## config.mk

```make
export PLATFORM = ihp-sg13g2
export DESIGN_NAME = synth_voice_bank
export DESIGN_NICKNAME = d
export VERILOG_FILES = /design/src/rtl/synth_voice_bank.sv
export SDC_FILE = /design/constraint.sdc
export NUM_CORES = 1
export LEC_CHECK = 0
export BUFFER_PORTS_ARGS = -buffer_cell sg13g2_buf_2
export CAP_MARGIN = 0
export CORE_ASPECT_RATIO = 0.7
export CORE_MARGIN = 20
export CORE_UTILIZATION = 45
export DETAILED_ROUTE_END_ITERATION = 7
export SYNTH_ARGS = -nofsm -noshare
export SYNTH_HDL_FRONTEND = slang
export SYNTH_SLANG_ARGS = --single-unit
```

## constraint.sdc

```tcl
create_clock -name clk -period 2.75 [get_ports clk]
set_input_delay 0.275 -clock clk [delete_from_list [all_inputs] [get_ports clk]]
set_output_delay 0.275 -clock clk [all_outputs]
set_load 0.02 [all_outputs]
```

## src/rtl/synth_voice_bank.sv

```systemverilog
// Time-multiplexed N-voice oscillator bank: one voice evaluated per clk, summed and scaled once per sample tick.
// Optional SYNTH_SINE_EN: wave 3 becomes a registered quarter-wave sine ROM, which adds one ACCUM cycle.
module synth_voice_bank #(
   parameter int NUM_VOICES = 8,
   parameter int PHASE_W    = 24,
   parameter int OUT_W      = 16,
   parameter int SAMPLE_DIV = 2268
) (
   input  logic                          clk,
   input  logic                          rst_n,
   input  logic                          cfg_we,
   input  logic [$clog2(NUM_VOICES)-1:0] cfg_addr,
   input  logic [PHASE_W-1:0]            cfg_inc,
   input  logic [1:0]                    cfg_wave,
   input  logic                          cfg_en,
   input  logic                          cfg_phase_rst,
   output logic signed [OUT_W-1:0]       out_sample,
   output logic                          out_valid,
   input  logic                          out_ready,
   output logic                          overrun,
   input  logic                          overrun_clr,
   output logic                          busy
);
   localparam int VW    = $clog2(NUM_VOICES);
   localparam int ACC_W = OUT_W + VW;
   localparam int DIV_W = $clog2(SAMPLE_DIV);
`ifdef SYNTH_SINE_EN
   localparam logic [VW:0] LAST_V = (VW+1)'(NUM_VOICES);
`else
   localparam logic [VW:0] LAST_V = (VW+1)'(NUM_VOICES - 1);
`endif

   typedef enum logic [1:0] {IDLE, ACCUM, FINISH} state_t;

   state_t                  state_q, state_d;
   logic [DIV_W-1:0]        cnt_q, cnt_d;
   logic [VW:0]             v_q, v_d;
   logic signed [ACC_W-1:0] acc_q, acc_d;
   logic [PHASE_W-1:0]      inc_q [NUM_VOICES];
   logic [PHASE_W-1:0]      inc_d [NUM_VOICES];
   logic [PHASE_W-1:0]      phase_q [NUM_VOICES];
   logic [PHASE_W-1:0]      phase_d [NUM_VOICES];
   logic [1:0]              wave_q [NUM_VOICES];
   logic [1:0]              wave_d [NUM_VOICES];
   logic [NUM_VOICES-1:0]   en_q, en_d;
   logic signed [OUT_W-1:0] out_sample_q, out_sample_d;
   logic                    out_valid_q, out_valid_d;
   logic                    overrun_q, overrun_d;
   logic                    busy_q, busy_d;

   logic                    tick, live, hs;
   logic [VW-1:0]           cur;
   logic [OUT_W-1:0]        u, samp, add;
   logic [OUT_W-2:0]        tri_t;
   logic signed [ACC_W-1:0] add_x, acc_sh;

   assign cur = v_q[VW-1:0];
   assign u   = phase_q[cur][PHASE_W-1 -: OUT_W];

`ifdef SYNTH_SINE_EN
   localparam int  IDX_W = (OUT_W >= 10) ? 8 : OUT_W - 2;
   localparam real AMP   = 2.0 ** (OUT_W - 1) - 1.0;

   function automatic logic [OUT_W-2:0] sine_entry(input int i);
      real x;
      x = AMP * $sin(1.5707963267948966 * real'(i) / real'(2 ** IDX_W));
      return (OUT_W-1)'($rtoi(x + 0.5));
   endfunction

   logic [OUT_W-2:0]  rom [2**IDX_W];
   logic [IDX_W-1:0]  rom_idx;
   logic [OUT_W-1:0]  mag, sine_s, pipe_q, pipe_d;

   for (genvar g = 0; g < 2**IDX_W; g++) begin : g_rom
      assign rom[g] = sine_entry(g);
   end

   // second quadrant mirrors the table, lower half-cycle negates it
   always_comb begin
      rom_idx = u[OUT_W-2] ? ~u[OUT_W-3 -: IDX_W] : u[OUT_W-3 -: IDX_W];
      mag     = {1'b0, rom[rom_idx]};
      sine_s  = u[OUT_W-1] ? -mag : mag;
   end
`endif

   always_comb begin
      tri_t = u[OUT_W-1] ? ~u[OUT_W-2:0] : u[OUT_W-2:0];
      case (wave_q[cur])
         2'd0:    samp = u[OUT_W-1] ? {1'b1, {(OUT_W-1){1'b0}}} : {1'b0, {(OUT_W-1){1'b1}}};
         2'd1:    samp = {~u[OUT_W-1], u[OUT_W-2:0]};
`ifdef SYNTH_SINE_EN
         2'd3:    samp = sine_s;
`endif
         default: samp = {~tri_t[OUT_W-2], tri_t[OUT_W-3:0], 1'b0};
      endcase
   end

   always_comb begin
      tick  = (cnt_q == DIV_W'(SAMPLE_DIV - 1));
      cnt_d = tick ? '0 : cnt_q + 1'b1;
      hs    = out_valid_q & out_ready;
      live  = (state_q == ACCUM) && (v_q < (VW+1)'(NUM_VOICES));

      state_d      = state_q;
      v_d          = v_q;
      acc_d        = acc_q;
      busy_d       = busy_q;
      inc_d        = inc_q;
      wave_d       = wave_q;
      en_d         = en_q;
      phase_d      = phase_q;
      out_sample_d = out_sample_q;
      out_valid_d  = out_valid_q & ~hs;
      overrun_d    = overrun_q & ~overrun_clr;
      acc_sh       = acc_q >>> VW;

`ifdef SYNTH_SINE_EN
      pipe_d = pipe_q;
      if (live) pipe_d = en_q[cur] ? samp : '0;
      add = (v_q != '0) ? pipe_q : '0;
`else
      add = (live && en_q[cur]) ? samp : '0;
`endif
      add_x = {{VW{add[OUT_W-1]}}, add};

      if (live && en_q[cur]) phase_d[cur] = phase_q[cur] + inc_q[cur];

      case (state_q)
         IDLE: begin
            if (tick) begin
               state_d = ACCUM;
               busy_d  = 1'b1;
               acc_d   = '0;
               v_d     = '0;
            end
         end
         ACCUM: begin
            acc_d = acc_q + add_x;
            v_d   = v_q + 1'b1;
            if (v_q == LAST_V) state_d = FINISH;
         end
         FINISH: begin
            out_sample_d = acc_sh[OUT_W-1:0];
            out_valid_d  = 1'b1;
            if (out_valid_q && !out_ready) overrun_d = 1'b1;
            state_d = IDLE;
            busy_d  = 1'b0;
         end
         default: state_d = IDLE;
      endcase

      // a host write overrides the same-cycle phase advance of that voice
      if (cfg_we) begin
         inc_d[cfg_addr]  = cfg_inc;
         wave_d[cfg_addr] = cfg_wave;
         en_d[cfg_addr]   = cfg_en;
         if (cfg_phase_rst) phase_d[cfg_addr] = '0;
      end
   end

   always_ff @(posedge clk or negedge rst_n) begin
      if (!rst_n) begin
         state_q      <= IDLE;
         cnt_q        <= '0;
         v_q          <= '0;
         acc_q        <= '0;
         en_q         <= '0;
         out_sample_q <= '0;
         out_valid_q  <= 1'b0;
         overrun_q    <= 1'b0;
         busy_q       <= 1'b0;
         for (int i = 0; i < NUM_VOICES; i++) begin
            inc_q[i]   <= '0;
            phase_q[i] <= '0;
            wave_q[i]  <= '0;
         end
`ifdef SYNTH_SINE_EN
         pipe_q <= '0;
`endif
      end else begin
         state_q      <= state_d;
         cnt_q        <= cnt_d;
         v_q          <= v_d;
         acc_q        <= acc_d;
         en_q         <= en_d;
         out_sample_q <= out_sample_d;
         out_valid_q  <= out_valid_d;
         overrun_q    <= overrun_d;
         busy_q       <= busy_d;
         inc_q        <= inc_d;
         phase_q      <= phase_d;
         wave_q       <= wave_d;
`ifdef SYNTH_SINE_EN
         pipe_q <= pipe_d;
`endif
      end
   end

   assign out_sample = out_sample_q;
   assign out_valid  = out_valid_q;
   assign overrun    = overrun_q;
   assign busy       = busy_q;

endmodule

```

==> results of run 1 <==
worst max-delay path, stage by stage (launching register included):
cell	delay, ns
dfrbpq_2	0.21
buf_16	0.10
buf_1	0.08
nor2b_2	0.08
buf_4	0.13
buf_2	0.08
a22oi_1	0.07
o21ai_1	0.15
buf_2	0.12
nor3_2	0.04
a21oi_2	0.08
buf_1	0.10
nand2_2	0.07
a22oi_1	0.11
or2_1	0.12
a221oi_1	0.10
buf_2	0.11
o21ai_1	0.11
and3_2	0.20
a21o_1	0.10
buf_1	0.07
nand4_1	0.12
nand3_1	0.10
buf_4	0.14
buf_8	0.09
a21oi_1	0.06
nor4_1	0.15
report_power, final:
| group | total [mW] | switching, mW | internal, mW |
|---|---|---|---|
| clock network | 6.43 | 2.15 | 4.28 |
| registers | 11.0 | 0.418 | 10.6 |
| logic | 3.38 | 1.73 | 1.65 |
| total | 20.8 | 4.30 | 16.5 |
final timing paths:
| kind | endpoint | from | cells after the start |
|---|---|---|---|
| worst min-delay path | overrun | overrun_clr | 3 |
| min in group asynchronous | phase_q[143] | rst_n | 2 |
| worst min register to register | acc_q[3] | acc_q[3] | 1 |
| worst max-delay path | phase_q[190] | v_q[0] | 26 |
| max in group asynchronous | inc_q[129] | rst_n | 6 |
| worst max register to register | phase_q[190] | v_q[0] | 26 |
metrics by stage:
stage | cell area, sq um | std cells
5_1_grt | 53500 | 2916
4_1_cts | 52870 | 2909
3_5_place_dp | 48330 | 2771
6_report | 53500 | 2916
2_1_floorplan | 45530 | 2408
3_3_place_gp | 48330 | 2771
state kept, by name (all words and copies together), names as in the netlist, 4 cells and up:
name,flops
acc_q,19
cnt_q,12
en_q,8
inc_q,192
out_sample,16
phase_q,192
v_q,4
wave_q,16
layout make-up:
class                           instances  area (sq um)
Inverter                               46         261.3
Timing Repair Buffer                  730          6731
Clock buffer                           81          3674
Sequential cell                       464         22740
Fill cell                            5134         45530
Multi-Input combinational cell       1595         20100
layer usage:
metal / global-route usage / vias up / share of wire
Metal1: - / 9889 / -
Metal2: 0.2275 / 9768 / 0.46
Metal4: 0.004021 / 37 / 0.043
Metal3: 0.1874 / 737 / 0.49
Metal5: 0.001390 / - / 0.0051
cells by family after synthesis:
kind of cell              after synthesis  share of synthesized area
and+or+nand+nor                       684                     0.1243
buffers and inverters                 349                    0.07162
AOI/OAI and AO/OA                     470                     0.1108
muxes                                 372                     0.1717
DFF                                   464                     0.4996
xor gates and xnor gates               69                    0.02201
cell usage after synthesis (20+ instances only):
master,n
a21oi_1,169
a221oi_1,107
a22oi_1,68
and2_1,46
buf_1,213
buf_2,35
buf_4,30
buf_8,20
dfrbpq_1,464
inv_1,42
mux2_1,317
mux4_1,53
nand2_1,238
nand2b_1,29
nand3_1,40
nor2_1,200
nor2b_1,34
nor3_1,20
o21ai_1,107
xnor2_1,49
xor2_1,20
repair_timing:
| action | 4_1_cts | 5_1_grt |
|---|---|---|
| pin swaps | 104 | 91 |
| gates resized for setup | 75 | 115 |
| setup endpoints to repair | 119 | 154 |
| setup buffers | 62 | 38 |
==> impl_results.md, run 1 <==
- Final setup viols: 82
- Layout area overhead: 17.58%
- Vias per inst: 7.007
- Syn nets: 2444
- Max-fanout violation count: 1
- Core region area: 99030 sq um
- Slew HR: 0.7412
- GRT overflow: 0
- Outcome: finished, violations left
- Drt wl/cell: 36.07 microns
- Setup CP Type: flip-flop to flip-flop
- IO Port Bufs: 54
- Final ANT Viol Nets: 0
- # rows: 69
- Initial core utilization: 0.4595
- N_taps: 0
- RePlAce Congestion: 0.4925
- Power Density: 389.1 nW/um^2
- Top cells by area, synth: dfrbpq_1 50%, mux2_1 13%, mux4_1 4.4%, nand2_1 3.8%, a221oi_1 3.4%
- Top_reg_cell synth: dfrbpq_1
- Die Area: 128600 sq um
- Total negative setup slack: -12.82 ns
- # H-tree levels: 4
- Wire length of the first global-routing pass: 158000 microns
- Clock Pin Slew Worst Setup and Hold Paths: 0.03 ns
- Pleak: 3262 nW
- Yosys reg bits: 464
- Post-route core utilization: 0.5403
- Crit share post-route: 1.108
- Max-cap violations: 0
- Crit path required time: 2.92 ns
- Commonest non-fill, non-tap cell in the layout: buf_1
- TritonCTS buffer count: 75
- YS warnings: 1
- Die W: 420.1 microns
- Arr. time, crit path: 3.22 ns
- Vias in the first global route: 21.10k
- Hold/Removal Path Class: input pin to flip-flop
- Detailed Routing Iterations Pass 1: 5
- Worst hold margin: 0.1420 ns
- Clock insertion delay at the later pin of the skew report: 0.33 ns
- Max Freq: 0.3283 GHz
- Sequential area share after synthesis: 0.4996
- Worst setup EP type: flip-flop
- IO Pins: 55
- Antenna Diode Count: 0
- Commonest cells after routing, fill and taps aside: 511 x buf_1, 461 x dfrbpq_1, 308 x mux2_1
- Clock Tree Buf Depth: 3
- Drc violations: 0
- RSZ-0062 raised after global routing: true
- Slew @ Worst Pin: 0.6489 ns
- Setup WS pre-CTS: -0.4220 ns
- Layout Skew: 0.01124 ns
- Final nets: 2948
- Peak VDD IR: 8.507 mV
- Mapped cell area: 45500 sq um
- Final Critical Period: 3.046 ns
- Setup ws final: -0.2964 ns
- Post-Synthesis Cells: 2408
- Violated checks: max-fanout violations, negative setup slack
- Final slew viol count: 0
- Reg2Reg Setup Slack: -0.30 ns
- Total wire length: 105200 microns
- Worst setup SP type: flip-flop
- Largest net degree at the start of global routing: 17
- All-Layer GR Usage: 0.1042
- Initial antenna violation count: 0
- Fin. Hold Viols: 0
- WL Metal2: 48380 microns
- CP Max Fanout: 8
- Total chip power: 20.82 mW
- Hold buffer count at CTS: 0
- Top cell type's share of synthesized area: 0.4996
- Area leader, netlist: dfrbpq_1
- Share of post-route cells with drive strength above 1: 0.1550
- Initial detailed-routing violation count: 1313
- Synth cell types: 41
- Avg Inst Size Synth: 18.90 sq um
- Die H: 306.0 microns
- Vias: 20.43k
- Metal4 WL: 4559 microns
- Hpwl dp: 78460 microns
- Clk root buf: buf_16
- CTS tree: built
- Metal3 wire len: 51710 microns
- CTS Sinks: 464
(Power assumes the default switching activity.)
==> run 2, diff against run 1 <==
==> constraint.sdc (replaced) <==
create_clock -name clk -period 3.6 [get_ports clk]
set_input_delay 0.36 -clock clk [delete_from_list [all_inputs] [get_ports clk]]
set_output_delay 0.36 -clock clk [all_outputs]
set_load 0.02 [all_outputs]
==> impl_results.md, run 2 (synthesis results as in run 1) <==
- Drt wl/cell: 38.83 microns (+7.6%)
- Largest regs: inc_q: 192 flops, phase_q: 192 flops, acc_q: 19 flops
- Vias: 19.14k (-6.3%)
- Vias per inst: 7.414 (+5.8%)
- Clock Pin Slew Worst Setup and Hold Paths: 0.03 ns (about the same)
- All-Layer GR Usage: 0.09940 (-0.004794)
- Initial antenna violation count: 0 (unchanged)
- Setup CP Type: flip-flop to flip-flop
- Internal power: 12.21 mW (-26%)
- Metal3 wire len: 51760 microns (about the same)
- RePlAce Congestion: 0.4938 (+0.26%)
- Fin. Hold Viols: 0 (unchanged)
- # H-tree levels: 4 (unchanged)
- RSZ-0062 raised after global routing: true
- Commonest non-fill, non-tap cell in the layout: dfrbpq_1
- Die H: 306.0 microns (unchanged)
- Crit share post-route: 0.9628 (-0.1449)
- Hold buffer count at CTS: 0 (unchanged)
- Initial core utilization: 0.4595 (unchanged)
- Hpwl dp: 75360 microns (-3.9%)
- Vias in the first global route: 19.98k (-5.3%)
- CP Max Fanout: 8 (unchanged)
- WL Metal2: 44300 microns (-8.4%)
- Die W: 420.1 microns (unchanged)
- Clock Tree Buf Depth: 3 (unchanged)
- Worst setup SP type: flip-flop
- TritonCTS buffer count: 75 (unchanged)
- Final setup viols: 0 (-100%)
- Crit path required time: 3.79 ns (+0.87 ns)
- Final Critical Period: 3.466 ns (+0.4199 ns)
- Hold/Removal Path Class: input pin to flip-flop
- Slew @ Worst Pin: 0.6733 ns (+0.02433 ns)
- Violated checks: max-fanout violations
- Layout area overhead: 8.514%
- Peak VDD IR: 9.168 mV (+7.8%)
- Power Density: 309.9 nW/um^2 (-20%)
- N_taps: 0 (unchanged)
- IO Pins: 55 (unchanged)
- Worst setup EP type: flip-flop
- Detailed Routing Iterations Pass 1: 5 (unchanged)
- Clk pwr share: 0.320 (+0.011)
- Final nets: 2614 (-11%)
- Initial detailed-routing violation count: 1223 (-6.9%)
- Layout Skew: 0.01008 ns (-0.001164 ns)
- Max Freq: 0.2885 GHz (-12%)
- Core region area: 99030 sq um (unchanged)
- CTS tree: built
- Total wire length: 100200 microns (-4.7%)
- Post-route core utilization: 0.4986 (-0.04167)
- Arr. time, crit path: 3.66 ns (+0.44 ns)
- Share of post-route cells with drive strength above 1: 0.08327 (-0.07174)
- Commonest cells after routing, fill and taps aside: 463 x dfrbpq_1, 317 x mux2_1, 288 x buf_1
- Switching Power: 3.091 mW (-28%)
- Outcome: finished, violations left
- Wire length of the first global-routing pass: 150500 microns (-4.7%)
- Pleak: 3459 nW (+6.1%)
- Max-cap violations: 0 (unchanged)
- GRT overflow: 0 (unchanged)
- Comb power frac: 0.130 (-0.032)
- IO Port Bufs: 54 (unchanged)
- Max-fanout violation count: 1 (unchanged)
- Drc violations: 0 (unchanged)
- Total negative setup slack: 0 ns (+12.82 ns)
- CTS Sinks: 464 (unchanged)
- Die Area: 128600 sq um (unchanged)
- Metal4 WL: 4002 microns (-12%)
- Reg power frac: 0.549 (+0.020)
- Clock insertion delay at the later pin of the skew report: 0.32 ns (about the same)
- # rows: 69 (unchanged)
- Largest net degree at the start of global routing: 17 (unchanged)
- Final ANT Viol Nets: 0 (unchanged)
- Final slew viol count: 0 (unchanged)
- Antenna Diode Count: 0 (unchanged)
- Sw Ratio: 0.2020 (-0.004337)
- Slew HR: 0.7315 (-0.009702)
- Clk root buf: buf_16
## run 2: cell types whose count changed in the layout (fill, tap and decap cells not counted), sizes merged
cell / before / now
buf: 811 / 477
## run 2: power by group through the flow
stage	Sequential [mW]	Combinational, mW	Clock [mW]
after floorplan	8.32	1.51	0
after global placement	8.43	1.87	0
after detailed placement	8.44	1.92	0
after CTS	8.40	1.94	4.90
after global routing	8.46	2.15	5.09
final	8.40	1.99	4.90
## run 2: layout make-up
cell class,instances,area (sq um)
Clock buffer,81,3674
Fill cell,5290,49650
Inverter,46,261.3
Multi-Input combinational cell,1595,19530
Sequential cell,464,22730
Timing Repair Buffer,396,3173
## run 2: repair_timing
| item | 4_1_cts | 5_1_grt |
|---|---|---|
| resized for setup | 0 | 14 |
| setup endpoints to repair | 0 | 63 |
| setup buffers | 0 | 11 |
## run 2: final timing paths
kind	startpoint	to	slack, ns	cells after the start
max in group asynchronous	rst_n	inc_q[123]	2.13	6
worst max register to register	v_q[0]	phase_q[95]	0.13	21
worst min-delay path	overrun_clr	overrun	0.23	3
worst max-delay path	v_q[0]	phase_q[95]	0.13	21
worst min register to register	acc_q[3]	acc_q[3]	0.27	1
min in group asynchronous	rst_n	inc_q[63]	0.34	1
## run 2: metal layers
layer	up-vias	track usage	part of all wire
Metal5	-	0.0003935	0.0018
Metal4	18	0.002158	0.040
Metal3	645	0.1875	0.52
Metal2	9272	0.2089	0.44
Metal1	9207	-	-
## run 2: through the flow
stage               cells  instance area [sq um]  hold slack [ns]  total power, mW  setup WS, ns
floorplan            2408                  45500           0.2463            9.830        0.6000
global placement     2490                  45570           0.2581            10.29        0.2020
detailed placement   2490                  45570           0.2615            10.37        0.1050
CTS                  2571                  49240           0.1749            15.24       0.06938
global route         2582                  49380           0.1830            15.70     -0.003648
finish               2582                  49380           0.2328            15.30        0.1338
## run 2: worst max-delay path, cell delays in order (launching register included)
cell,delay (ns)
dfrbpq_1,0.24
buf_8,0.13
buf_4,0.15
buf_8,0.11
buf_2,0.17
mux4_1,0.27
mux2_1,0.19
xnor2_1,0.15
nor2_1,0.17
nand4_1,0.19
o21ai_1,0.14
a221oi_1,0.05
buf_2,0.11
o21ai_1,0.12
and3_2,0.22
a21o_1,0.11
buf_1,0.10
nand4_1,0.15
nand4_1,0.16
buf_1,0.15
nand4_1,0.15
a21oi_1,0.10
==> run 3, diff against run 2 <==
==> constraint.sdc (replaced) <==
create_clock -name clk -period 3.46 [get_ports clk]
set_input_delay 0.346 -clock clk [delete_from_list [all_inputs] [get_ports clk]]
set_output_delay 0.346 -clock clk [all_outputs]
set_load 0.02 [all_outputs]
==> impl_results.md, run 3 (synthesis results as in run 1) <==
- Largest stage delay, worst path: 0.25 ns (-0.02 ns)
- Post-route core utilization: 0.5022 (+0.003628)
- Largest net degree at the start of global routing: 17 (unchanged)
- Final Critical Period: 3.358 ns (-0.1087 ns)
- WP buf/inv: 4 (-3)
- Final setup viols: 0 (unchanged)
- # fillers: 5345 (+1.0%)
- Slew HR: 0.7066 (-0.02487)
- IO Port Bufs: 54 (unchanged)
- Commonest non-fill, non-tap cell in the layout: dfrbpq_1
- Hold buffer count at CTS: 0 (unchanged)
- Max-cap violations: 0 (unchanged)
- Power Density: 321.2 nW/um^2 (+3.7%)
- Worst reg2reg path depth: 20 (-4.8%)
- Total wire length: 100400 microns (+0.19%)
- Reg2Reg Setup Slack: 0.10 ns (-0.03 ns)
- # rows: 69 (unchanged)
- Die W: 420.1 microns (unchanged)
- Drc violations: 0 (unchanged)
- Worst setup SP type: flip-flop
- Max Freq: 0.2978 GHz (+3.2%)
- Die Area: 128600 sq um (unchanged)
- CP max-delay cell: or4_1
- Hold/Removal Path Class: input pin to flip-flop
- Area of the multi-input gates: 19540 sq um (about the same)
- Setup CP Type: flip-flop to flip-flop
- Total negative setup slack: 0 ns (unchanged)
- Pleak: 3428 nW (-0.91%)
- Metal3 wire len: 52070 microns (+0.61%)
- Vias in the first global route: 19.90k (-0.44%)
- Crit path cell chain: buf_8 > buf_8 > mux4_1 > mux2_2 > buf_2 > nor2_2 > a22oi_1 > a21o_2 > nor3_1 > o21ai_1 > and3_2 > a221oi_1 > a221oi_1 > buf_2 > or4_1 > and3_1 > o21ai_1 > a221oi_1 > or2_1 > a22oi_1
- Max-fanout violation count: 1 (unchanged)
- Clock Pin Slew Worst Setup and Hold Paths: 0.03 ns (about the same)
- Commonest cells after routing, fill and taps aside: 462 x dfrbpq_1, 316 x mux2_1, 306 x buf_1
- Metal4 WL: 2817 microns (-30%)
- Vias per inst: 7.297 (-1.6%)
- Violated checks: max-fanout violations
- Arr. time, crit path: 3.55 ns (-0.11 ns)
- CP Launch Point: v_q[0]
- Largest regs: inc_q: 192 flops, phase_q: 192 flops, acc_q: 19 flops
- Final nets: 2647 (+1.3%)
- Initial detailed-routing violation count: 1124 (-8.1%)
- Final Cell Area: 49730 sq um (+0.73%)
- Clock insertion delay at the later pin of the skew report: 0.33 ns (about the same)
- IO Pins: 55 (unchanged)
- CP Max Fanout: 8 (unchanged)
- Fin. Hold Viols: 0 (unchanged)
- Layout Skew: 0.009796 ns (-0.0002850 ns)
- Clk root buf: buf_16
- Vias: 19.08k (-0.32%)
- GRT overflow: 0 (unchanged)
- Max layer used: Metal5
- Most frequent CP cell: a221oi_1
- Crit share post-route: 0.9704 (+0.007544)
- Initial core utilization: 0.4595 (unchanged)
- Placed Cells: 2514 (+0.96%)
- Outcome: finished, violations left
- Crit path required time: 3.65 ns (-0.14 ns)
- Final ANT Viol Nets: 0 (unchanged)
- N_taps: 0 (unchanged)
- CTS Sinks: 464 (unchanged)
- Clock Tree Buf Depth: 3 (unchanged)
- Critical path destination: acc_q[14]
- Worst setup EP type: flip-flop
- RePlAce Congestion: 0.4962 (+0.49%)
- Storage cell area: 22730 sq um (about the same)
- Core region area: 99030 sq um (unchanged)
- Critical path depth in cells: 20 (-4.8%)
- Final slew viol count: 0 (unchanged)
- Layout area overhead: 9.303%
- # H-tree levels: 4 (unchanged)
- Worst hold margin: 0.2135 ns (-0.01931 ns)
- Initial antenna violation count: 0 (unchanged)
- Detailed Routing Iterations Pass 1: 5 (unchanged)
- Peak VDD IR: 5.936 mV (-35%)
- Family with the most delay on the worst path: compound AO/OA/AOI/OAI gates
- Layout Cells excl Fill: 2615 (+1.3%)
- Hpwl dp: 75580 microns (+0.29%)
- TritonCTS buffer count: 75 (unchanged)
- WL Metal2: 45460 microns (+2.6%)
- Placed cell areas: 45820 sq um (+0.54%)
- All-Layer GR Usage: 0.09925 (-0.0001451)
- CTS tree: built
- Wire length of the first global-routing pass: 150200 microns (-0.26%)
- R2r startpoint: v_q[0]
- Die H: 306.0 microns (unchanged)
- Drt wl/cell: 38.41 microns (-1.1%)
- Share of post-route cells with drive strength above 1: 0.08948 (+0.006215)
- RR Endpoint: acc_q[14]
- Slew @ Worst Pin: 0.7356 ns (+0.06236 ns)
- Antenna Diode Count: 0 (unchanged)
-- run 3: where the power goes --
part / internal (mW) / switching [mW] / total [mW]
registers: 8.42 / 0.343 / 8.76
clock network: 3.40 / 1.69 / 5.09
logic: 0.926 / 1.20 / 2.12
-- run 3: worst min-delay path by stage --
stage | end | startpoint | slack (ns) | cells after the start
after floorplan | acc_q[3] | acc_q[3] | 0.25 | 1
after global placement | acc_q[3] | acc_q[3] | 0.26 | 1
after detailed placement | acc_q[3] | acc_q[3] | 0.26 | 1
after CTS | overrun | overrun_clr | 0.15 | 3
after global routing | overrun | overrun_clr | 0.17 | 3
final | overrun | overrun_clr | 0.21 | 3
-- run 3: per-stage QoR --
stage	worst slack, ns	total power [mW]
after floorplan	0.4600	10.23
after global placement	0.1658	10.77
after detailed placement	0.04634	10.84
after CTS	0.02326	15.91
after global routing	-0.05363	16.40
final	0.1025	15.97
-- run 3: cell type report --
type                       count  area share
sequential                   464      0.4571
multi-input combinational   1595      0.3929
clock buffer                  81     0.07388
timing repair buffer         429     0.07085
inverter                      46    0.005253
-- run 3: per-layer routing --
metal | global-route usage | vias to the layer above
Metal4 | 0.001766 | 8
Metal5 | 0 | -
Metal3 | 0.1895 | 549
Metal2 | 0.2067 | 9242
Metal1 | - | 9282
-- run 3: what timing repair did --
item,in CTS,in global routing
setup buffers,1,19
endpoints found under the setup margin,1,66
endpoints found under the hold margin,0,0
resized for setup,0,22
pin swaps,1,12
-- run 3: worst reg2reg max path: stages, from the launching register on --
cell	delay, ns
dfrbpq_2	0.23
buf_8	0.12
buf_8	0.11
mux4_1	0.24
mux2_2	0.17
buf_2	0.14
nor2_2	0.12
a22oi_1	0.11
a21o_2	0.20
nor3_1	0.17
o21ai_1	0.13
and3_2	0.15
a221oi_1	0.24
a221oi_1	0.16
buf_2	0.14
or4_1	0.25
and3_1	0.13
o21ai_1	0.12
a221oi_1	0.11
or2_1	0.14
a22oi_1	0.07
